==> src/rtl/adder_arbiter.sv <==
// adder_arbiter: round-robin sequencer that shares one external signed Adder
// between NREQ requesters. One operand pair is accepted per grant, driven to
// the Adder from registers, and the sum is sampled ADDER_LAT cycles later and
// returned to the granted requester with a valid/ready handshake.
// Optional feature: define ADDER_ARB_OVF_EN to add the rsp_ovf signed-overflow
// output, registered alongside rsp_data.
module adder_arbiter #(
  parameter int NREQ      = 4,
  parameter int W         = 32,
  parameter int ADDER_LAT = 0
) (
  input  logic              sys_clk,
  input  logic              sys_rst_n,
  input  logic [NREQ-1:0]   req_valid,
  input  logic [NREQ*W-1:0] req_in_0,
  input  logic [NREQ*W-1:0] req_in_1,
  output logic [NREQ-1:0]   req_ready,
  output logic [W-1:0]      adder_in_0,
  output logic [W-1:0]      adder_in_1,
  input  logic [W-1:0]      adder_out,
  output logic [NREQ-1:0]   rsp_valid,
  output logic [W-1:0]      rsp_data,
  input  logic [NREQ-1:0]   rsp_ready
`ifdef ADDER_ARB_OVF_EN
  ,
  output logic              rsp_ovf
`endif
);

  localparam int GW = (NREQ > 1) ? $clog2(NREQ) : 1;
  localparam int CW = $clog2(ADDER_LAT + 2);
  localparam logic [GW-1:0] LAST_RST = GW'(NREQ - 1);
  localparam logic [CW-1:0] LAT_C    = CW'(ADDER_LAT);
  localparam logic [GW:0]   NREQ_C   = (GW+1)'(NREQ);

  localparam logic [1:0] ST_IDLE = 2'd0;
  localparam logic [1:0] ST_WAIT = 2'd1;
  localparam logic [1:0] ST_RESP = 2'd2;

  logic [1:0]      state_r;
  logic [CW-1:0]   cnt_r;
  logic [GW-1:0]   grant_r;
  logic [GW-1:0]   last_grant_r;
  logic [W-1:0]    adder_in_0_r;
  logic [W-1:0]    adder_in_1_r;
  logic [NREQ-1:0] rsp_valid_r;
  logic [W-1:0]    rsp_data_r;

  logic [GW-1:0]   pick_s;
  logic            pick_hit_s;
  logic            accept_s;
  logic            hs_s;
  logic [NREQ-1:0] req_ready_s;

  // Round-robin pick: scan from farthest to nearest so the requester closest
  // after last_grant overwrites any farther candidate.
  always_comb begin
    logic [GW:0]   sum;
    logic [GW-1:0] cand;
    pick_s     = last_grant_r;
    pick_hit_s = 1'b0;
    sum        = '0;
    cand       = '0;
    for (int k = NREQ; k >= 1; k--) begin
      sum = {1'b0, last_grant_r} + (GW+1)'(k);
      if (sum >= NREQ_C) begin
        sum = sum - NREQ_C;
      end else begin
        sum = sum;
      end
      cand = sum[GW-1:0];
      if (req_valid[cand]) begin
        pick_s     = cand;
        pick_hit_s = 1'b1;
      end else begin
        pick_s     = pick_s;
      end
    end
  end

  // Accept pulse in IDLE, masked while reset is held so outputs stay at zero.
  always_comb begin
    accept_s = (state_r == ST_IDLE) && pick_hit_s && sys_rst_n;
    hs_s     = (state_r == ST_RESP) && rsp_ready[grant_r];
    if (accept_s) begin
      req_ready_s = NREQ'(1'b1) << pick_s;
    end else begin
      req_ready_s = '0;
    end
  end

  // Sequencer: grant, wait out the Adder latency, then hold the response.
  always_ff @(posedge sys_clk or negedge sys_rst_n) begin
    if (!sys_rst_n) begin
      state_r      <= ST_IDLE;
      cnt_r        <= '0;
      grant_r      <= '0;
      last_grant_r <= LAST_RST;
      adder_in_0_r <= '0;
      adder_in_1_r <= '0;
      rsp_valid_r  <= '0;
      rsp_data_r   <= '0;
    end else begin
      case (state_r)
        ST_IDLE: begin
          if (accept_s) begin
            grant_r      <= pick_s;
            adder_in_0_r <= req_in_0[pick_s*W +: W];
            adder_in_1_r <= req_in_1[pick_s*W +: W];
            cnt_r        <= '0;
            state_r      <= ST_WAIT;
          end
        end
        ST_WAIT: begin
          if (cnt_r == LAT_C) begin
            rsp_data_r  <= adder_out;
            rsp_valid_r <= NREQ'(1'b1) << grant_r;
            state_r     <= ST_RESP;
          end else begin
            cnt_r <= cnt_r + CW'(1);
          end
        end
        ST_RESP: begin
          if (hs_s) begin
            rsp_valid_r  <= '0;
            last_grant_r <= grant_r;
            state_r      <= ST_IDLE;
          end
        end
        default: begin
          state_r     <= ST_IDLE;
          rsp_valid_r <= '0;
        end
      endcase
    end
  end

`ifdef ADDER_ARB_OVF_EN
  logic ovf_r;

  // Signed overflow: equal operand signs but result sign differs.
  always_ff @(posedge sys_clk or negedge sys_rst_n) begin
    if (!sys_rst_n) begin
      ovf_r <= 1'b0;
    end else if ((state_r == ST_WAIT) && (cnt_r == LAT_C)) begin
      ovf_r <= (adder_in_0_r[W-1] == adder_in_1_r[W-1]) &&
               (adder_out[W-1] != adder_in_0_r[W-1]);
    end else if (hs_s) begin
      ovf_r <= 1'b0;
    end
  end

  assign rsp_ovf = ovf_r;
`endif

  assign req_ready  = req_ready_s;
  assign adder_in_0 = adder_in_0_r;
  assign adder_in_1 = adder_in_1_r;
  assign rsp_valid  = rsp_valid_r;
  assign rsp_data   = rsp_data_r;

endmodule
==> config.mk <==
export PLATFORM = asap7
export DESIGN_NAME = adder_arbiter
export DESIGN_NICKNAME = d
export VERILOG_FILES = /design/src/rtl/adder_arbiter.sv
export SDC_FILE = /design/constraint.sdc
export NUM_CORES = 1
export LEC_CHECK = 0
export BUFFER_PORTS_ARGS = -buffer_cell BUFx2_ASAP7_75t_R
export CAP_MARGIN = 10
export CELL_PAD_IN_SITES_DETAIL_PLACEMENT = 0
export CELL_PAD_IN_SITES_GLOBAL_PLACEMENT = 1
export CORE_UTILIZATION = 38
export CORNER = BC
export CTS_BUF_LIST = BUFx4_ASAP7_75t_R
export CTS_CLUSTER_SIZE = 40
export DETAILED_ROUTE_END_ITERATION = 16
export GPL_ROUTABILITY_DRIVEN = 0
export PLACE_DENSITY_LB_ADDON = 0.1
export SYNTH_ARGS = -nofsm -noshare
export SYNTH_HDL_FRONTEND = slang
export SYNTH_SLANG_ARGS = --single-unit
==> constraint.sdc <==
# times in ps, capacitances in fF
create_clock -name sys_clk -period 630 [get_ports sys_clk]
set_input_delay 63 -clock sys_clk [delete_from_list [all_inputs] [get_ports sys_clk]]
set_output_delay 63 -clock sys_clk [all_outputs]
set_load 1 [all_outputs]
# Word level (Yosys, flattened, before mapping)
# Index checks and enable logic that the tools add are counted.
word_totals:
  ff_bits: 107
  inputBits: 298
  output_inout_bits: 104
  elab_cells: 81
op_classes:
  n_addsub: 9
  order_cmp: 9
  eq_ne: 5
  shift: 4
  muxes: 33
  bitwise_logic: 2
  n_reduce_logical: 11
ops:
  columns: ["op", "count"]
  rows:
  - ["$shiftx 128x8->32", 2]
  - ["$mux 2", 11]
  - ["$lt 2x3->1 const B", 5]
  - ["$ge 3x3->1 const B", 4]
  - ["$mux 4", 3]
  - ["$pmux 4 s3", 1]
  - ["$mux 1", 11]
  - ["$bmux 1 s2", 5]
  - ["$reduce_and 2->1", 4]
  - ["$shl 1x2->4 const A", 2]
  - ["$sub 2x1->2 const B", 4]
  - ["$add 2x2->3 const B", 2]
  - ["$ne 2x2->1 const B", 3]
  - ["$pmux 2 s3", 1]
  - ["$reduce_and 3->1", 2]
  - ["$add 2x1->3 const B", 1]
  - ["$add 2x3->3 const B", 1]
  - ["$logic_and 1x1->1", 3]
  - ["$eq 2x1->1 const B", 1]
  - ["$eq 2x2->1 const B", 1]
  - ["$logic_not 2->1", 1]
  - ["$not 1->1", 2]
  - ["$pmux 1 s2", 1]
  - ["$reduce_bool 2->1", 1]
  - ["$add 1x1->1 const B", 1]

# Depth between registers and ports, before layout
# Gate-level depths: netlist (run 1).
depth:
  word_depth: 13
  mapped_depth: 9
  ltp_nobuf: 7

# Least setup slack after synthesis (run 1)
# No wires, ideal clock.
synth_path:
  path_kind: "input-to-output"
  start: "input port req_valid[3]"
  end: "output port req_ready[0]"
  arrival_time_ps: 212.4
  required_time_ps: 567.0
  setup_slack_ps: 354.6
  stages: 9
  path_buffers: 3
  cell_sequence: "OR4x1 NAND2x2 INVx3 AND3x1 BUFx6f NAND2x2 BUFx6f BUFx6f INVx1"
synth_via:
  elab_chain_len: 9
  elab_cells_between_ends: 20
  cone_classes: "shift (1); mux (17); reduce/logical (2)"
synth_lines:
  columns: ["item", "line_no", "text"]
  rows:
  - ["from (decl)", "14", "input logic [NREQ-1:0] req_valid,"]
  - ["$bmux 1 s2", "72", "if (req_valid[cand]) begin"]
  - ["$mux 1 (not written as such)", "72", null]
  - ["$mux 1 (4 in series)", "72", null]
  - ["$logic_and 1x1->1 (2 in series)", "83", "accept_s = (state_r == ST_IDLE) && pick_hit_s && sys_rst_n;"]
  - ["$mux 4 (*)", "85", "if (accept_s) begin"]
  - ["to (decl)", "17", "output logic [NREQ-1:0] req_ready,"]
# Every way passes the cells marked *; elsewhere a longest branch is shown, timed or not. The select of a mux whose other input is x is not followed.

# Final worst setup path (run 1)
layout_path:
  start: "register last_grant_r[1]"
  end: "output port req_ready[0]"
layout_via:
  elab_chain_len: 12
  elab_cells_between_ends: 36
  cone_classes: "add/sub (8); order compare (4); shift (1); mux (21); reduce/logical (2)"
layout_lines:
  columns: ["item", "line_no", "text"]
  rows:
  - ["from (decl)", "43", "logic [GW-1:0] last_grant_r;"]
  - ["from (signal assigned)", "126", "last_grant_r <= grant_r;"]
  - ["$add 2x3->3", "65", "sum = {1'b0, last_grant_r} + (GW+1)'(k);"]
  - ["$ge 3x3->1 / $sub 2x1->2 (equally long branches)", "66, 67", null]
  - ["$mux 2", "66", "if (sum >= NREQ_C) begin"]
  - ["$bmux 1 s2", "72", null]
  - ["$mux 1 (not written as such)", "72", null]
  - ["$mux 1 (4 in series)", "72", null]
  - ["$logic_and 1x1->1 (2 in series)", "83", null]
  - ["$mux 4 (*)", "85", null]
# Marks and branches as above.

==> key figures, run 1 <==
Setup path
  – Reg2Reg Depth: 6
  – CP Launch Type: register
  – CP endpoint kind: output port
  – Worst EP arrival: 405 ps
  – RR Startpoint: last_grant_r[1]
  – Required time worst endpoint: ~570 ps
  – Worst setup path startpoint: last_grant_r[1]
  – Crit Path Max Fanout: 61
  – Crit Path Class: reg2out

Worst hold path
  – HP Start: adder_out[13]
  – Worst Hold Class: in2reg
  – Hold path depth: 2

Drt
  – DRC viols: 0
  – Vias per cell: approximately 6.6
  – DRT iter0 DRCs: 183
  – Via Count: approximately 8500
  – Routed WL: 2.96 mm
  – Routed WL per cell: ~2.3 um
  – Antenna-violating nets left: 0
  – DRT Pass-1 Iters: 4

Floorplan
  – # IOs: around 400
  – Die ar.: 318 um2
  – Core Area: between 200 and 250 um2
  – Die Y: roughly 18 um
  – DIE WIDTH: around 18 um
  – Placement row count: 58
  – Initial Util: 0.386

Timing
  – Final Critical Period: ~470 ps
  – Slew Limit Fails: 0
  – Worst hold margin: between 15 and 20 ps
  – Final Setup Violations: 0
  – Setup repair after global routing missed its margin: no
  – Slew @ Worst Pin: 234 ps
  – Slew margin rel.: 0.268
  – Final period util: 0.742
  – Clk_skew: around 4.2 ps
  – Setup_tns: 0 ps
  – Max Clk Rate: 2.14 GHz
  – Final Hold Fails: 0

Global route
  – Total GRT Usage: 0.110
  – Vias in the first global route: 8295
  – Largest net degree at the start of global routing: around 110
  – First-pass GRT wire length: roughly 4.4 mm
  – Global route total overflow: 0

Flow run
  – Max Cap Viol: 0

Clock tree
  – CTS tree: done
  – CTS root buf: BUFx4
  – CTS sink cnt: approximately 110
  – Clk Latency, worst-skew pair: between 50 and 60 ps
  – Count of hold-fix buffers inserted at cts: 0
  – Setup bufs post-CTS: 0
  – Clock-pin slew on the worst setup and hold paths: a little under 30 ps
  – CTS Buf Count: 9
  – H-tree depth: 3
  – Post-CTS Resized: 0
  – Max clock buf depth: 2

Layout
  – Nets: between 1000 and 1500
  – Fill count: roughly 1500
  – Area Overhead vs Synth: 37.3%
  – N_diodes: 0
  – Design Area, Final: about 130 um2
  – Layout cell share with drive strength beyond 1: 0.515

Placed design
  – Dpl cell area: 128 um2
  – Post-DP HPWL: between 2 and 2.5 mm
  – Buffers on Ports: around 400

Yosys
  – Leading area contributor after synthesis: DFFASRHQNx1
  – Post-synth top area share: 0.421
  – Syn Inst Count: roughly 710
  – Synthesized cell area: roughly 95 um2
  – Top cells by count, synth: INVx1 (113), DFFASRHQNx1 (106), OR3x1 (83), AO21x1 (65), AND2x2 (55)
  – Seq/Total Area, Yosys: 0.421
  – Synth Warn #: 1
  – Asr flop ratio synth: 1.00
  – Top_reg_cell synth: DFFASRHQNx1
  – Top-count cell post-synth: INVx1
  – Top cells by area, synth: DFFASRHQNx1 (42%), OR3x1 (7.6%), AO21x1 (6.0%)
  – Netlist cell types: 31
  – Register bit total from synthesis: between 100 and 150
  – Mean Syn Cell Area: 0.134 um2

Power
  – Leak Pwr: ~67 nW
  – Maximum VDD drop: 3800 uV
  – Tot Pwr: between 1.5 and 2 mW
  – Pwr dens: 12100 mW/mm2

Run status
  – Outcome: completed
## area by class of cell
type                            count  area, um2  share of cell area
Clock buffer                        9      0.919             0.00701
Clock inverter                      7       1.87              0.0142
Inverter                          114       5.02              0.0383
Multi-Input combinational cell    436       45.3               0.346
Sequential cell                   106       40.2               0.307
Tap cell                          116       3.38              0.0258
Tie cell                          106       4.64              0.0354
Timing Repair Buffer              406       29.7               0.227
## logic make-up (layout without fill, tap and decap cells)
group                  after synthesis  after routing  share of synthesized area
other                                1            106                   0.000459
AND/OR/NAND/NOR                    247            247                      0.240
buffers and inverters              170            536                      0.104
AO/OA/AOI/OAI                      189            189                      0.235
flip-flops                         106            106                      0.421
## report_power, final
group,switching [mW],total (mW),internal (mW)
sequential,0.0614,0.502,0.440
clock,0.109,0.159,0.0493
combinational,0.405,0.928,0.524
## through the flow
| step | utilization | cells | worst slack [ps] |
|---|---|---|---|
| after global routing | 0.530 | 1300 | 138 |
| after CTS | 0.530 | 1300 | 167 |
| final | 0.530 | 1300 | 162 |
| after detailed placement | 0.519 | 1284 | 214 |
| after floorplan | - | 818 | 355 |
| after global placement | 0.519 | 1284 | 216 |
## worst max-delay path, stage by stage (launching register included)
cell and delay, ps:
DFFASRHQNx1 65, OR3x1 95, AND3x1 63, NAND2x2 58, INVx1 19, BUFx2 18
## path summary, 6_finish.rpt
check / slack (ps) / end
setup / recovery: 162 / req_ready[0]
hold / removal: 18 / rsp_data[13]
setup reg to reg: 230 / adder_in_0[3]
hold reg to reg: 47 / rsp_valid[0]
max in group asynchronous: 532 / last_grant_r[1]
min in group asynchronous: 35 / adder_in_0[22]
## layout by cell type, fill, tap and decap left out, types with 4 or more instances in the layout
master       synthesis  layout
BUFx2               39     401
INVx1              113     113
DFFASRHQNx1        106     106
TIEHIx1              1     106
OR3x1               83      83
AO21x1              65      65
AND2x2              55      55
OA211x2             45      45
AND3x1              43      43
OA22x2              39      39
NOR2x1              34      34
AND2x4              17      17
OA222x2             16      16
OA21x2               9       9
BUFx4                0       9
OR4x1                6       6
NAND2x1              4       4
AO32x1               4       4
AO221x1              4       4
BUFx3                7       4
## layer usage
metal  vias up  wire [um]  GRT usage
M7           -          0          0
M4         261        456     0.0661
M2        4315        994      0.230
M1        3279          -          -
M3         689       1200      0.186
M5           4        311     0.0690
M6           0          0          0
## registers in the layout, summed over array words and instances (netlist names)
register and flops:
adder_in_0 32, adder_in_1 32, grant_r 2, last_grant_r 2
rsp_data 32, rsp_valid 4, state_r 2
Power figures use the tool's default switching activity.
==> inputs of run 2 (changes only) <==
--- a/config.mk
+++ b/config.mk
@@ -5,11 +5,12 @@
 export SDC_FILE = /design/constraint.sdc
 export NUM_CORES = 1
 export LEC_CHECK = 0
+export ABC_AREA = 1
 export BUFFER_PORTS_ARGS = -buffer_cell BUFx2_ASAP7_75t_R
 export CAP_MARGIN = 10
 export CELL_PAD_IN_SITES_DETAIL_PLACEMENT = 0
 export CELL_PAD_IN_SITES_GLOBAL_PLACEMENT = 1
-export CORE_UTILIZATION = 38
+export CORE_UTILIZATION = 37
 export CORNER = BC
 export CTS_BUF_LIST = BUFx4_ASAP7_75t_R
 export CTS_CLUSTER_SIZE = 40
==> constraint.sdc (replaced) <==
# times in ps, capacitances in fF
create_clock -name sys_clk -period 466 [get_ports sys_clk]
set_input_delay 46.6 -clock sys_clk [delete_from_list [all_inputs] [get_ports sys_clk]]
set_output_delay 46.6 -clock sys_clk [all_outputs]
set_load 1 [all_outputs]
==> run 2 against run 1 <==
  * Worst hold slack got worse by 14 ps
  * Final cell count is 24% higher
  * Sequential share of layout area down 4.2 points
  * Flip-flop and latch count stayed put
  * Total power rose by 51%
  * Critical path depth grew 3
  * Worst setup slack got worse by 110 ps
  * Combinational power up 61%
  * Critical path type unchanged
==> key figures, run 2 <==
Yosys
  – Mean Syn Cell Area: 0.117 um2 (-13%)
  – Seq/Total Area, Yosys: 0.349 (-0.0720)
  – Post-synth top area share: 0.349 (-0.0720)
  – Top cells by area, synth: DFFASRHQNx1 (35%), NAND2x1 (19%), INVx1 (9.1%)
  – Top cells by count, synth: NAND2x1 (256), INVx1 (240), NOR2x1 (110), DFFASRHQNx1 (106), OAI21x1 (72)
  – Synth Warn #: 1 (unchanged)
  – Top-count cell post-synth: NAND2x1
  – Syn Inst Count: 987 (+38%)
  – Top_reg_cell synth: DFFASRHQNx1
  – Leading area contributor after synthesis: DFFASRHQNx1
  – Synthesized cell area: 115 um2 (+21%)
  – Register bit total from synthesis: 106 (unchanged)
  – Asr flop ratio synth: 1.00 (unchanged)
  – Netlist cell types: 26 (-16%)

Timing
  – Clk_skew: 3.26 ps (-0.940 ps)
  – Max Clk Rate: 2.42 GHz
  – Setup repair after global routing missed its margin: no
  – Final Setup Violations: 0 (unchanged)
  – Final period util: 0.886
  – Slew Limit Fails: 0 (unchanged)
  – Final Critical Period: 413 ps
  – Slew margin rel.: 0.183 (-0.0855)
  – Worst hold margin: 4.12 ps (-14.1 ps)
  – Slew @ Worst Pin: 261 ps (+27.4 ps)
  – Final Hold Fails: 0 (unchanged)
  – Setup_tns: 0 ps (unchanged)

Run status
  – Outcome: completed

Clock tree
  – CTS sink cnt: 106 (unchanged)
  – CTS Buf Count: 9 (unchanged)
  – CTS tree: done
  – Max clock buf depth: 2 (unchanged)
  – Setup bufs post-CTS: 0 (unchanged)
  – CTS root buf: BUFx4
  – Clk Latency, worst-skew pair: 51 ps (about the same)
  – H-tree depth: 3 (unchanged)
  – Clock-pin slew on the worst setup and hold paths: 23 ps (-7 ps)

Setup path
  – CP Cell Sequence: INVx3 > NOR2x1 > NOR2x2 > NOR2x1 > AOI21x1 > NAND2x2 > AOI21x1 > BUFx2
  – RR Startpoint: last_grant_r[0]
  – Reg2Reg Depth: 11 (+5)
  – Required time worst endpoint: 419 ps (-148 ps)
  – Reg2reg setup slack: 87 ps (-143 ps)
  – CP Launch Type: register
  – Critical-path top delay cell: DFFASRHQNx1
  – CP peak stage delay: 85 ps (-10 ps)
  – Worst EP arrival: 366 ps (-38 ps)
  – Crit Path Class: reg2out
  – CP endpoint kind: output port
  – Reg-to-Reg End: adder_in_0[9]
  – Crit Path Max Fanout: 16 (-74%)

Drt
  – Routed WL: 3.26 mm (+10%)
  – DRT Pass-1 Iters: 4 (unchanged)
  – Vias per cell: 5.78 (-12%)
  – Routed WL per cell: 2.02 um (-11%)
  – Via Count: 9321 (+9.0%)
  – Antenna-violating nets left: 0 (unchanged)
  – DRC viols: 0 (unchanged)
  – DRT iter0 DRCs: 109 (-40%)

Flow run
  – Max Cap Viol: 0 (unchanged)

Global route
  – Global route total overflow: 0 (unchanged)
  – Largest net degree at the start of global routing: 107 (unchanged)
  – Vias in the first global route: 9342 (+13%)
  – First-pass GRT wire length: 4.86 mm (+9.6%)
  – Total GRT Usage: 0.103 (-0.00705)

Placed design
  – Post-DP HPWL: 2.64 mm (+19%)
  – Buffers on Ports: 401 (unchanged)

Floorplan
  – Die ar.: 385 um2 (+21%)
  – Core Area: 309 um2 (+25%)
  – Die Y: 19.6 um (+10%)
  – Initial Util: 0.372 (-0.0139)
  – Placement row count: 65 (+12%)
  – DIE WIDTH: 19.6 um (+10%)
  – # IOs: 402 (unchanged)

Layout
  – Most frequent cells in the layout: BUFx2 (402), NAND2x1 (256), INVx1 (239)
  – Layout cell share with drive strength beyond 1: 0.306 (-0.209)
  – N_diodes: 0 (unchanged)
  – Most common cell after layout, fill and taps aside: BUFx2
  – Area Overhead vs Synth: 32.2%
  – Core Util, Final: 0.492 (-0.0383)
  – Nets: 1776 (+20%)

Power
  – Maximum VDD drop: 3960 uV (+4.4%)
  – Leak Pwr: 77.2 nW (+15%)
  – Pwr dens: 15800 mW/mm2 (+30%)

Worst hold path
  – Worst Hold Class: in2async
==> run 2: cell families (layout without fill, tap and decap cells) <==
| kind of cell | count (synthesis) | count (layout) | synth area share |
|---|---|---|---|
| compound gates | 140 | 140 | 0.132 |
| xor+xnor | 3 | 3 | 0.00418 |
| buf+inv | 286 | 676 | 0.128 |
| flops | 106 | 106 | 0.349 |
| other cells | 1 | 106 | 0.000380 |
| simple gates | 451 | 451 | 0.386 |
==> run 2: timing repair <==
item                      in CTS  in global routing
hold buffers                   0                  1
hold endpoints to repair       0                  1
resized for setup              0                  0
==> run 2: routing by layer <==
| layer | routed length, um | share of wire | vias up | GRT usage |
|---|---|---|---|---|
| M1 | - | - | 3775 | - |
| M6 | 0 | 0 | 0 | 0 |
| M4 | 457 | 0.14 | 234 | 0.0590 |
| M5 | 321 | 0.099 | 6 | 0.0632 |
| M7 | 0 | 0 | - | 0 |
| M3 | 1330 | 0.41 | 639 | 0.181 |
| M2 | 1150 | 0.35 | 4667 | 0.208 |
==> run 2: stage by stage <==
step	worst slack, ps	instance area, um2	cells	total power, mW
floorplan	205	120	1092	1.90
global placement	97.1	150	1595	2.24
detailed placement	93.3	151	1596	2.25
CTS	45.7	152	1611	2.42
global route	31.8	152	1612	2.51
finish	52.9	152	1612	2.40
==> run 2: report_power, final <==
group | total (mW) | leakage [nW] | switching [mW] | internal [mW]
clock network | 0.181 | 1.06 | 0.126 | 0.0550
logic | 1.49 | 63.5 | 0.855 | 0.636
registers | 0.732 | 12.6 | 0.131 | 0.601
total | 2.40 | 77.2 | 1.11 | 1.29
==> run 2: critical path: cells and delay by family, from the launching register on <==
kind	cells	cell delay (ps)
AO/OA/AOI/OAI	2	97
AND/OR/NAND/NOR	4	68
buffers and inverters	2	57
flip-flops	1	85
==> run 2: worst max-delay path by stage <==
stage,startpoint,end,slack (ps),cells after the start
2_1_floorplan,last_grant_r[0],adder_in_0[11],205,14
5_1_grt,last_grant_r[0],req_ready[0],32,8
6_report,last_grant_r[0],req_ready[0],53,8
3_3_place_gp,last_grant_r[0],adder_in_0[9],97,11
4_1_cts,last_grant_r[0],req_ready[0],46,8
3_5_place_dp,last_grant_r[0],adder_in_0[7],93,11
==> run 2: layout make-up <==
type / count / area (um2)
fill: 1901 / 157
multi-input combinational: 594 / 60.1
sequential: 106 / 40.2
timing repair buffer: 418 / 31.2
inverter: 243 / 10.7
tie: 106 / 4.64
tap: 130 / 3.79
clock buffer: 9 / 0.919
clock inverter: 6 / 0.510
==> inputs of run 3 (changes only) <==
--- a/config.mk
+++ b/config.mk
@@ -8,7 +8,7 @@
 export ABC_AREA = 1
 export BUFFER_PORTS_ARGS = -buffer_cell BUFx2_ASAP7_75t_R
 export CAP_MARGIN = 10
-export CELL_PAD_IN_SITES_DETAIL_PLACEMENT = 0
+export CELL_PAD_IN_SITES_DETAIL_PLACEMENT = 1
 export CELL_PAD_IN_SITES_GLOBAL_PLACEMENT = 1
 export CORE_UTILIZATION = 37
 export CORNER = BC
==> run 3 against run 2 <==
  * Die area unchanged
  * Largest cell class unchanged
  * Final cell count unchanged
  * Register-to-register slack hardly changed
  * Critical endpoint unchanged
  * Clock skew up 0.51 ps
  * Combinational power about the same
  * Flip-flop and latch count unchanged
==> key figures, run 3 (synthesis gave the netlist of run 2 again) <==
Setup path
  – CP endpoint kind: output port
  – Reg2reg setup slack: 86 ps (about the same)
  – Reg2Reg Depth: 11 (unchanged)
  – Reg-to-Reg End: adder_in_0[9]
  – Required time worst endpoint: 419 ps (about the same)
  – Worst EP arrival: 367 ps (about the same)
  – RR Startpoint: last_grant_r[0]
  – Crit Path Class: reg2out
  – CP Launch Type: register
  – Crit Path Max Fanout: 16 (unchanged)

Floorplan
  – Core Area: 309 um2 (unchanged)
  – Die ar.: 385 um2 (unchanged)
  – Die Y: 19.6 um (unchanged)
  – Initial Util: 0.372 (unchanged)
  – # IOs: 402 (unchanged)
  – DIE WIDTH: 19.6 um (unchanged)
  – Placement row count: 65 (unchanged)

Layout
  – Layout cell share with drive strength beyond 1: 0.306 (unchanged)
  – Nets: 1776 (unchanged)
  – Non-Filler Instances: 1612 (unchanged)
  – Most common cell after layout, fill and taps aside: BUFx2
  – Area Overhead vs Synth: 32.3%
  – Most frequent cells in the layout: BUFx2 (402), NAND2x1 (256), INVx1 (239)
  – N_diodes: 0 (unchanged)

Timing
  – Slew Limit Fails: 0 (unchanged)
  – Max Clk Rate: 2.42 GHz (-0.24%)
  – Slew @ Worst Pin: 269 ps (+7.50 ps)
  – Setup repair after global routing missed its margin: no
  – Final Critical Period: 414 ps (+0.993 ps)
  – Setup_tns: 0 ps (unchanged)
  – Slew margin rel.: 0.159 (-0.0234)
  – Clk_skew: 3.77 ps (+0.510 ps)
  – Final Setup Violations: 0 (unchanged)
  – Final Hold Fails: 0 (unchanged)
  – Final period util: 0.889 (+0.00213)

Global route
  – Largest net degree at the start of global routing: 107 (unchanged)
  – First-pass GRT wire length: 5.04 mm (+3.6%)
  – Vias in the first global route: 9666 (+3.5%)
  – Global route total overflow: 0 (unchanged)
  – Total GRT Usage: 0.106 (+0.00338)

Placed design
  – Post-DP HPWL: 2.78 mm (+5.1%)
  – Placed Cells: 1596 (unchanged)
  – Buffers on Ports: 401 (unchanged)

Clock tree
  – Clk Latency, worst-skew pair: 52 ps (about the same)
  – CTS tree: done
  – CTS sink cnt: 106 (unchanged)
  – Setup bufs post-CTS: 0 (unchanged)
  – H-tree depth: 3 (unchanged)
  – Post-CTS Resized: 0 (unchanged)
  – Clock-pin slew on the worst setup and hold paths: 24 ps (about the same)
  – CTS root buf: BUFx4
  – CTS Buf Count: 9 (unchanged)
  – Max clock buf depth: 2 (unchanged)

Drt
  – Via Count: 9375 (+0.58%)
  – DRT iter0 DRCs: 127 (+17%)
  – Vias per cell: 5.82 (+0.58%)
  – DRC viols: 0 (unchanged)
  – Routed WL per cell: 2.09 um (+3.3%)
  – Antenna-violating nets left: 0 (unchanged)
  – DRT Pass-1 Iters: 3 (-1)
  – Routed WL: 3.36 mm (+3.3%)

Worst hold path
  – HP Start: adder_out[15]
  – Worst Hold Class: in2reg
  – Hold path depth: 2
  – Hold EP: rsp_data[15]

Power
  – Maximum VDD drop: 3450 uV (-13%)
  – Pwr dens: 15800 mW/mm2 (about the same)
  – Leak Pwr: 77.2 nW (about the same)

Flow run
  – Max Cap Viol: 0 (unchanged)

Run status
  – Outcome: completed
==> run 3: cell types whose count changed in the layout (fill, tap and decap cells not counted), sizes merged <==
cell,delta
CKINVDC,+1
INV,-1
==> run 3: worst max-delay path, stage by stage (launching register included) <==
cell and delay [ps]:
DFFASRHQNx1 86, INVx3 27, NOR2x1 20, NOR2x2 19
NOR2x1 15, AOI21x1 38, NAND2x2 14, AOI21x1 59
BUFx2 30
==> run 3: cell type report <==
cell class / count / area, um2
clock buffer: 9 / 0.919
clock inverter: 6 / 0.714
fill: 2427 / 157
inverter: 243 / 10.7
multi-input combinational: 594 / 60.1
sequential: 106 / 40.2
tap: 130 / 3.79
tie: 106 / 4.64
timing repair buffer: 418 / 31.2
==> run 3: timing repair <==
action | in CTS | in global routing
setup endpoints to repair | 0 | 0
hold endpoints to repair | 0 | 1
hold buffers | 0 | 1
==> run 3: worst max-delay path by stage <==
| stage | from | to | slack, ps | cells after the start |
|---|---|---|---|---|
| after floorplan | last_grant_r[0] | adder_in_0[11] | 205 | 14 |
| after global placement | last_grant_r[0] | adder_in_0[9] | 97 | 11 |
| after detailed placement | last_grant_r[0] | adder_in_0[7] | 93 | 11 |
| after CTS | last_grant_r[0] | req_ready[0] | 47 | 8 |
| after global routing | last_grant_r[0] | req_ready[0] | 34 | 8 |
| final | last_grant_r[0] | req_ready[0] | 52 | 8 |
==> run 3: power breakdown <==
part,internal [mW],leakage (nW),switching [mW]
registers,0.601,12.6,0.131
logic,0.636,63.5,0.859
clock network,0.0551,1.06,0.127
==> run 3: metal layers <==
| layer | GRT usage | vias to the layer above | wire, um |
|---|---|---|---|
| M4 | 0.0627 | 231 | 475 |
| M2 | 0.211 | 4759 | 1160 |
| M1 | - | 3775 | - |
| M3 | 0.191 | 606 | 1400 |
| M6 | 0 | 0 | 0 |
| M7 | 0 | - | 0 |
| M5 | 0.0633 | 4 | 322 |
==> run 3: through the flow <==
step                      worst slack [ps]  hold slack [ps]   util  power [mW]  cell area (um2)
final                                 51.9             4.02  0.493        2.41              152
after global routing                  33.9            0.117  0.493        2.52              152
after CTS                             47.4             1.37  0.493        2.43              152
after detailed placement              92.9             46.1  0.487        2.25              151
after global placement                97.1             45.7  0.487        2.24              150
after floorplan                        205             20.8      -        1.90              120
